### config.mk
export PLATFORM = ihp-sg13g2
export DESIGN_NAME = proj_idx_serializer
export DESIGN_NICKNAME = d
export VERILOG_FILES = /design/src/rtl/proj_pkg.sv /design/src/rtl/proj_idx_serializer.sv
export SDC_FILE = /design/constraint.sdc
export NUM_CORES = 1
export LEC_CHECK = 0
export BUFFER_PORTS_ARGS = -buffer_cell sg13g2_buf_2
export CAP_MARGIN = 25
export CORE_AREA = 25 25 124 108
export CTS_CLUSTER_SIZE = 7
export DETAILED_ROUTE_END_ITERATION = 8
export DIE_AREA = 0 0 149 133
export GPL_ROUTABILITY_DRIVEN = 0
export MAX_ROUTING_LAYER = Metal4
export PLACE_DENSITY = 0.7
export SKIP_LAST_GASP = 1
export SYNTH_ARGS = -nofsm -noshare
export SYNTH_HDL_FRONTEND = slang
export SYNTH_SLANG_ARGS = --single-unit
### constraint.sdc
create_clock -name clk -period 1.1 [get_ports clk]
set_input_delay 0.22 -clock clk [delete_from_list [all_inputs] [get_ports clk]]
set_output_delay 0.22 -clock clk [all_outputs]
set_load 0.02 [all_outputs]
### src/rtl/proj_pkg.sv
// proj_pkg: shared sizes and types for the sorter-to-extender path
package proj_pkg;
  localparam int SORTER_EXTENDER_INDICES_COUNT = 4;
  localparam int INDICE_LEN = 8;
  typedef logic [INDICE_LEN-1:0] idx_t;
  typedef idx_t [SORTER_EXTENDER_INDICES_COUNT-1:0] idx_vec_t;
  typedef enum logic {IDLE = 1'b0, SEND = 1'b1} ser_state_e;
endpackage

### src/rtl/proj_idx_serializer.sv
// proj_idx_serializer: captures a sorted index vector and replays it one index per beat
module proj_idx_serializer #(
  parameter int INDICES_COUNT = proj_pkg::SORTER_EXTENDER_INDICES_COUNT,
  parameter int INDICE_LEN = proj_pkg::INDICE_LEN
) (
  input  logic                                clk,
  input  logic                                rst,
  input  logic [INDICES_COUNT*INDICE_LEN-1:0] in_smallest_idx,
  input  logic                                in_sort_valid,
  output logic [INDICE_LEN-1:0]               out_index,
  output logic                                out_valid,
  output logic                                out_last,
  input  logic                                in_ready,
  output logic                                out_busy,
  output logic                                out_drop
);
  import proj_pkg::*;
  localparam int PW = INDICES_COUNT > 1 ? $clog2(INDICES_COUNT) : 1;
  ser_state_e state;
  logic [PW-1:0] ptr;
  logic [INDICES_COUNT-1:0][INDICE_LEN-1:0] buffer;
  logic at_last, xfer, last_xfer, capture;
  // beat decode: outputs come straight from the state, pointer and buffer registers
  always_comb begin
    at_last = ptr == PW'(INDICES_COUNT - 1);
    xfer = state == SEND && in_ready;
    last_xfer = xfer && at_last;
    capture = in_sort_valid && (state == IDLE || last_xfer);
    out_valid = state == SEND;
    out_busy = state == SEND;
    out_last = state == SEND && at_last;
    out_index = buffer[ptr];
  end
  // frame capture, pointer advance and drop reporting
  always_ff @(posedge clk) begin
    if (rst) begin
      state <= IDLE;
      ptr <= '0;
      buffer <= '0;
      out_drop <= 1'b0;
    end else begin
      out_drop <= in_sort_valid && state == SEND && !last_xfer;
      if (capture) begin
        buffer <= in_smallest_idx;
        ptr <= '0;
        state <= SEND;
      end else if (last_xfer) state <= IDLE;
      else if (xfer) ptr <= ptr + 1'b1;
    end
  end
endmodule
==> results of run 1 <==
-- per-layer routing --
layer	track usage (%)	wire length [µm]
Metal2	11.7	3640
Metal4	0	73
Metal5	-	0
Metal3	7.06	2710
-- worst min-delay path, cell delays in order --
cell and delay [ns]:
buf_2 0.07, nand2_1 0.05, a21oi_1 0.04, nor3_1 0.03
-- repair_timing --
action,4_1_cts,5_1_grt
setup buffers,2,2
gates cloned,0,0
pin swaps,0,2
resized for setup,9,4
setup endpoints to repair,8,27
-- cell type report --
| cell class | instances | area share [%] |
|---|---|---|
| clock buffer | 9 | 2.82 |
| clock inverter | 4 | 0.470 |
| inverter | 1 | 0.118 |
| multi-input combinational | 121 | 35.2 |
| sequential | 36 | 38.2 |
| tie | 36 | 5.64 |
| timing repair buffer | 76 | 17.6 |
-- cells in the final DEF, fill, tap and decap left out, drive strengths merged --
master,instances
a21oi,3
a22oi,1
and3,1
buf,85
dfrbpq,36
inv,5
mux2,32
mux4,8
nand2,3
nand2b,1
nand3,2
nor2,1
nor2b,66
nor3,2
tiehi,36
xor2,1
-- where the power goes --
part	internal [mW]	total [mW]	switching [mW]
combinational	0.237	0.376	0.139
sequential	1.86	1.89	0.0237
clock	0.310	0.616	0.306
total	2.41	2.88	0.468
-- cells by family (layout without fill, tap and decap cells) --
group                     count (synthesis)  count (layout)  share of synthesized area [%]
AOI/OAI and AO/OA                         4               4                           1.21
DFF                                      36              36                           49.2
muxes                                    40              40                           24.7
buffers and inverters                    16              90                           5.11
and+or+nand+nor                          76              76                           19.1
other                                     1              36                          0.203
xor gates and xnor gates                  1               1                          0.405
-- worst max-delay path by stage --
stage | startpoint | to | slack [ns] | cells past startpoint
5_1_grt | ptr[0] | out_index[0] | -0.07 | 3
6_report | ptr[0] | out_index[7] | -0.01 | 3
4_1_cts | ptr[0] | out_index[7] | -0.04 | 3
2_1_floorplan | ptr[0] | out_index[0] | 0.12 | 3
3_3_place_gp | in_ready | buffer[2] | 0.01 | 5
3_5_place_dp | in_ready | buffer[8] | -0.02 | 5
-- state kept, by name, indices dropped and copies added (netlist names) --
| register | cells |
|---|---|
| out_busy | 1 |
| buffer | 32 |
| ptr | 2 |
| out_drop | 1 |
-- stage by stage --
stage | area, µm² | setup TNS (ns) | utilization, % | std cells | setup WS, ns
finish | 4630 | -0.0246 | 59.3 | 283 | -0.0127
global placement | 4350 | 0 | 55.6 | 266 | 0.0131
global route | 4630 | -0.395 | 59.3 | 283 | -0.0685
detailed placement | 4350 | -0.0721 | 55.6 | 266 | -0.0159
floorplan | 3840 | 0 | - | 209 | 0.124
CTS | 4580 | -0.172 | 58.6 | 281 | -0.0371
==> flow_summary_export.csv, run 1 <==
group,metric,value,unit
clock_network,clk_latency,0.23,ns
floorplan,start_util,45.9,%
yosys,yosysTopAreaCell,"dfrbpq_1",
critical_path,rr_endpoint,"buffer[14]",
timing,setup_slack,-0.0127,ns
critical_path,cp.arrival,0.89,ns
timing,timing.fmax,899,MHz
floorplan,io_pins,48,
hold_path,min-delay-start,"in_sort_valid",
timing,fin_crit_sh,101,%
yosys,syn_area_per_cell,20.6,µm²
cells_and_area,regArea,1770,µm²
global_route,track_usage,6.32,%
hold_path,hold_path_end,"ptr[1]",
global_route,grt_overflow,0,
clock_network,clockBufferDepth,2,
floorplan,dieArea,19800,µm²
clock_network,cts_root_buf,"buf_4",
timing,fin_crit,1.11,ns
critical_path,crit_chain,"buf_8 > mux4_1 > buf_2",
floorplan,core.rowCount,21,
timing,slew-limit-headroom,94.6,%
yosys,ys_seq_area_share,49.2,%
route,vias_per_cell,4.84,
timing,grt_setup_unrepaired,"yes",
critical_path,cp_max_fo,6,
clock_network,htree_levels,3,
yosys,synth_top_cell_area_share,49.2,%
floorplan,fp.dieW,149,µm
critical_path,required,0.88,ns
global_route,antenna_found_initial,0,
status,violations,"setup timing",
critical_path,cpPeakStageDelay,0.24,ns
route,drt_pass1_iterations,4,
critical_path,critPathBufInv,2,
timing,hold_viol_final,0,
status,status,"finished, violations left",
hold_path,holdPathStages,4,
clock_network,cts_tree,"done",
hold_path,hold_class,"in -> reg",
pwr,p_total,2.88,mW
global_route,first_global_vias,1509,
yosys,yosysWarnings,1,
cells_and_area,antenna_cells,0,
yosys,synth_ff_type,"dfrbpq_1",
critical_path,cp_top_family,"multiplexers",
yosys,post-synth-top-count-cell,"nor2b_1",
timing,worstMarginPinSlew,0.135,ns
critical_path,cpMaxStageDelayCell,"mux4_1",
placed_design,dp_hpwl,5110,µm
critical_path,r2r_cells,6,
clock_network,clk_pin_slew_worst_paths,0.04,ns
pwr,p_leak,228,nW
critical_path,r2r_start,"ptr[0]",
placed_design,io_buffers,47,
timing,drv_fanout,0,
timing,drv_slew,0,
route,wire_per_inst,22.7,µm
cells_and_area,fillers,410,
yosys,ys_ff_latch,36,
global_route,grt_max_degree,9,
yosys,synth.distinct_cells,19,
critical_path,endpoint_kind,"output pin",
yosys,synth_top_cells_by_count,"nor2b_1 (66), dfrbpq_1 (36), mux2_1 (32), buf_1 (9), mux4_1 (8)",
floorplan,taps,0,
route,vias,1369,
yosys,syn-cell-area,3580,µm²
route,drt_iter0_drc,91,
pwr,p_per_area,622,nW/µm²
floorplan,core-area,7810,µm²
cells_and_area,drive_gt1_share,26.5,%
critical_path,r2r_slack,0.08,ns
yosys,synthCells,174,
clock_network,cts_hold_buf,0,
cells_and_area,nets,317,
route,detail-route-antenna-nets,0,
yosys,synthTopCellsByArea,"dfrbpq_1 (49%), nor2b_1 (17%), mux2_1 (16%)",
flow_run,cap_violations,0,
cells_and_area,multiInputGateArea,1630,µm²
cells_and_area,synthToLayoutAreaGrowth,29.2,%
pwr,peakVddDrop,3940,µV
global_route,grt_pass1_wl,9730,µm
clock_network,cts_buffers,9,
timing,setup_viol,4,
timing,holdWs,0.230,ns
clock_network,cts_sinks,36,
route,finalWirelength,6420,µm
critical_path,startpoint_type,"flip-flop",
route,drc,0,
timing,clock_skew,0.00155,ns
floorplan,die_h,133,µm
critical_path,path_class,"reg -> out",
Power figures use the tool's default switching activity.
==> inputs of run 2 (changes only) <==
CORE_AREA = 25 25 121 105   (was 25 25 124 108)
DIE_AREA = 0 0 146 130   (was 0 0 149 133)
PLACE_DENSITY = 0.74   (was 0.7)
clock period = 1.12 ns   (was 1.1 ns; I/O delays follow)
==> flow_summary_export.csv, run 2 (same netlist as run 1, synthesis figures left out) <==
group,metric,value,unit
clock_network,clk_pin_slew_worst_paths,0.04,ns
route,vias,1361,
clock_network,htree_levels,3,
route,drt_pass1_iterations,4,
cells_and_area,nets,314,
pwr,switching_power,447,µW
critical_path,cp_max_fo,6,
global_route,track_usage,6.72,%
floorplan,io_pins,48,
floorplan,dieArea,19000,µm²
clock_network,cts_buffers,9,
clock_network,cts_root_buf,"buf_4",
route,vias_per_cell,4.86,
route,finalWirelength,6340,µm
cells_and_area,largest_register,"buffer",
timing,worstMarginPinSlew,0.149,ns
floorplan,core-area,7220,µm²
route,drt_iter0_drc,53,
pwr,peakVddDrop,4900,µV
cells_and_area,largest_reg_flops,32,
floorplan,core.rowCount,20,
pwr,p_clk_share,21.2,%
global_route,grt_overflow,0,
timing,drv_fanout,0,
clock_network,cts_setup_buffers,0,
global_route,grt_pass1_wl,10000,µm
clock_network,cts_sinks,36,
critical_path,endpoint_kind,"output pin",
pwr,internal_power,2.36,mW
critical_path,cpPeakStageDelay,0.24,ns
floorplan,die_h,130,µm
cells_and_area,final_common_cell,"nor2b_1",
critical_path,required,0.90,ns
route,drc,0,
floorplan,taps,0,
floorplan,start_util,49.6,%
pwr,p_leak,194,nW
critical_path,crit_chain,"buf_8 > mux4_1 > buf_8",
timing,clock_skew,0.00345,ns
timing,hold_viol_final,0,
clock_network,clockBufferDepth,2,
cells_and_area,reg_top3,"buffer: 32 flops, ptr: 2 flops",
route,detail-route-antenna-nets,0,
hold_path,hold_class,"in -> reg",
timing,holdWs,0.219,ns
clock_network,clk_latency,0.22,ns
critical_path,cp.arrival,0.89,ns
pwr,p_per_area,619,nW/µm²
timing,slew-limit-headroom,94.1,%
critical_path,r2r_cells,5,
hold_path,holdPathStages,3,
timing,grt_setup_unrepaired,"yes",
timing,fin_crit,1.11,ns
pwr,seq_power_share,66.2,%
cells_and_area,utilization,62.7,%
global_route,grt_max_degree,9,
global_route,antenna_found_initial,0,
pwr,swShare,15.9,%
status,status,"finished clean",
pwr,p_comb_share,12.7,%
placed_design,dp_hpwl,5190,µm
cells_and_area,antenna_cells,0,
cells_and_area,drive_gt1_share,24.3,%
clock_network,cts_tree,"done",
timing,fin_crit_sh,99.2,%
cells_and_area,fillers,375,
critical_path,cpMaxStageDelayCell,"mux4_1",
critical_path,path_class,"reg -> out",
timing,setup_viol,0,
cells_and_area,synthToLayoutAreaGrowth,26.4,%
global_route,first_global_vias,1539,
cells_and_area,most-common-layout-cells,"nor2b_1 (66), buf_2 (49), tiehi (36), dfrbpq_1 (34), mux2_1 (32)",
timing,timing.fmax,900,MHz
critical_path,startpoint_type,"flip-flop",
timing,drv_slew,0,
flow_run,cap_violations,0,
placed_design,io_buffers,47,
floorplan,fp.dieW,146,µm
critical_path,crit_top_cell,"buf_8",
route,wire_per_inst,22.7,µm
## run 2: cell types whose count changed in the layout (fill, tap and decap cells not counted)
cell / previous run / this run
buf_8: 9 / 5
buf_1: 13 / 17
buf_4: 12 / 11
buf_2: 51 / 49
## run 2: worst paths after layout
kind / startpoint / endpoint / slack [ns]
worst min register to register: out_busy / ptr[0] / 0.37
worst max-delay path: ptr[0] / out_index[2] / 0.009
worst max register to register: ptr[0] / buffer[2] / 0.15
worst min-delay path: in_sort_valid / out_drop / 0.22
## run 2: layout make-up
cell class,instances,area (µm²),share of cell area (%)
clock buffer,9,131,2.88
tie,36,261,5.77
multi-input combinational,121,1630,36.0
inverter,1,5.44,0.120
clock inverter,4,21.8,0.481
sequential,36,1770,39.0
timing repair buffer,73,715,15.8
## run 2: power groups by stage
| stage | combinational (mW) | sequential, mW | clock, mW |
|---|---|---|---|
| 2_1_floorplan | 0.253 | 1.86 | 0 |
| 3_3_place_gp | 0.343 | 1.87 | 0 |
| 3_5_place_dp | 0.347 | 1.87 | 0 |
| 4_1_cts | 0.353 | 1.86 | 0.612 |
| 5_1_grt | 0.386 | 1.86 | 0.661 |
| 6_report | 0.355 | 1.86 | 0.594 |
## run 2: worst max-delay path, delay by kind of cell (launching register included)
kind / cells / cell delay (ns)
mux: 1 / 0.24
flops: 1 / 0.22
buf+inv: 2 / 0.20
## run 2: through the flow
stage               instance area (µm²)  std cells  TNS [ns]  setup WS, ns  total power [mW]
finish                             4530        280         0       0.00905              2.80
global route                       4530        280    -0.310       -0.0540              2.91
floorplan                          3840        209         0         0.140              2.12
detailed placement                 4330        267         0        0.0588              2.22
global placement                   4330        267         0        0.0873              2.21
CTS                                4510        280   -0.0179       -0.0102              2.82
## run 2: repair_timing
| item | 4_1_cts | 5_1_grt |
|---|---|---|
| resized for setup | 7 | 2 |
| setup endpoints to repair | 8 | 9 |
| pin swaps | 0 | 0 |
| hold buffers | 0 | 0 |
## run 2: per-layer routing
metal | wire length [µm] | global-route usage, %
Metal2 | 3520 | 12.1
Metal4 | 114 | 0.165
Metal5 | 0 | -
Metal3 | 2700 | 7.61
==> inputs of run 3 (changes only) <==
CTS_BUF_LIST = sg13g2_buf_4   (was unset)
MAX_ROUTING_LAYER = unset   (was Metal4)
==> flow_summary_export.csv, run 3 (same netlist as run 1, synthesis figures left out) <==
group,metric,value,unit
floorplan,start_util,49.6,%
timing,setup_viol,0,
pwr,peakVddDrop,4910,µV
global_route,first_global_vias,1518,
pwr,p_total,2.81,mW
clock_network,cts_tree,"done",
pwr,p_comb_share,12.6,%
hold_path,min-delay-start,"in_sort_valid",
timing,slew-limit-headroom,94.0,%
pwr,switching_power,450,µW
pwr,p_leak,194,nW
placed_design,dp_cells,267,
hold_path,hold_path_end,"out_drop",
floorplan,die_h,130,µm
clock_network,htree_levels,3,
flow_run,cap_violations,0,
timing,grt_setup_unrepaired,"yes",
clock_network,clk_pin_slew_worst_paths,0.04,ns
floorplan,fp.dieW,146,µm
cells_and_area,drive_gt1_share,24.3,%
critical_path,cp_max_fo,6,
global_route,antenna_found_initial,0,
timing,timing.fmax,899,MHz
pwr,p_clk_share,21.3,%
clock_network,clockBufferDepth,2,
floorplan,io_pins,48,
critical_path,required,0.90,ns
timing,worstMarginPinSlew,0.149,ns
critical_path,startpoint_type,"flip-flop",
cells_and_area,fillers,375,
route,detail-route-antenna-nets,0,
route,drc,0,
route,finalWirelength,6330,µm
route,drt_iter0_drc,76,
hold_path,hold_class,"in -> reg",
global_route,grt_pass1_wl,9960,µm
clock_network,cts_root_buf,"buf_4",
pwr,seq_power_share,66.1,%
floorplan,dieArea,19000,µm²
floorplan,taps,0,
critical_path,r2r_slack,0.15,ns
cells_and_area,reg_top3,"buffer: 32 flops, ptr: 2 flops",
timing,drv_slew,0,
cells_and_area,final_common_cell,"nor2b_1",
placed_design,io_buffers,47,
pwr,p_per_area,619,nW/µm²
floorplan,core.rowCount,20,
critical_path,r2r_start,"ptr[0]",
clock_network,cts_hold_buf,0,
floorplan,core-area,7220,µm²
timing,fin_crit,1.11,ns
clock_network,cts_buffers,9,
timing,drv_fanout,0,
global_route,track_usage,4.84,%
route,vias_per_cell,4.86,
cells_and_area,largest_register,"buffer",
pwr,internal_power,2.36,mW
global_route,grt_max_degree,9,
cells_and_area,largest_reg_flops,32,
timing,setup_slack,0.00805,ns
critical_path,cp.arrival,0.89,ns
placed_design,dp_hpwl,5190,µm
critical_path,rr_endpoint,"buffer[2]",
status,status,"finished clean",
hold_path,holdPathStages,3,
route,drt_pass1_iterations,4,
cells_and_area,most-common-layout-cells,"nor2b_1 (66), buf_2 (49), tiehi (36), dfrbpq_1 (34), mux2_1 (32)",
timing,tns,0,ns
cells_and_area,synthToLayoutAreaGrowth,26.4,%
placed_design,dp_slack,0.0588,ns
critical_path,path_class,"reg -> out",
clock_network,cts_sinks,36,
timing,clock_skew,0.00379,ns
critical_path,endpoint_kind,"output pin",
timing,hold_viol_final,0,
critical_path,r2r_cells,5,
pwr,swShare,16.0,%
clock_network,cts_setup_buffers,0,
route,wire_per_inst,22.6,µm
global_route,grt_overflow,0,
cells_and_area,nets,314,
cells_and_area,stdcell_count,280,
cells_and_area,antenna_cells,0,
timing,fin_crit_sh,99.3,%
route,vias,1361,
clock_network,clk_latency,0.23,ns
-- run 3: worst max path at each step --
stage / start / endpoint / cells after the start
global route: ptr[0] / out_index[7] / 3
global placement: in_ready / buffer[15] / 6
floorplan: ptr[0] / out_index[0] / 3
detailed placement: in_ready / buffer[2] / 6
finish: ptr[0] / out_index[2] / 3
CTS: ptr[0] / out_index[0] / 3
-- run 3: what timing repair did --
item                                    4_1_cts  5_1_grt
endpoints found under the setup margin        8        9
hold endpoints to repair                      0        0
gates resized for setup                       7        2
-- run 3: power by group through the flow --
| stage | logic [mW] | registers (mW) | clock network (mW) |
|---|---|---|---|
| after floorplan | 0.253 | 1.86 | 0 |
| after global placement | 0.343 | 1.87 | 0 |
| after detailed placement | 0.347 | 1.87 | 0 |
| after CTS | 0.353 | 1.86 | 0.612 |
| after global routing | 0.386 | 1.86 | 0.661 |
| final | 0.355 | 1.85 | 0.597 |
-- run 3: critical path, cell delays in order (launching register included) --
cell,delay [ns]
dfrbpq_2,0.22
buf_8,0.11
mux4_1,0.24
buf_8,0.09
-- run 3: routing by layer --
layer / up-vias / track usage [%] / wire [µm]
Metal5: - / 0 / 0
Metal3: 16 / 7.61 / 2730
Metal2: 551 / 12.1 / 3470
Metal4: 0 / 0.165 / 127
Metal1: 794 / - / -
-- run 3: final cells by class --
class,instances,area (µm²),share of cell area (%)
sequential,36,1770,39.0
tie,36,261,5.77
clock inverter,4,21.8,0.481
clock buffer,9,131,2.88
multi-input combinational,121,1630,36.0
timing repair buffer,73,715,15.8
inverter,1,5.44,0.120
-- run 3: metrics by stage --
step           hold WS, ns  instance area (µm²)  util (%)
5_1_grt              0.217                 4530      62.7
3_5_place_dp         0.375                 4330      59.9
2_1_floorplan        0.330                 3840         -
3_3_place_gp         0.365                 4330      59.9
6_report             0.217                 4530      62.7
4_1_cts              0.205                 4510      62.5
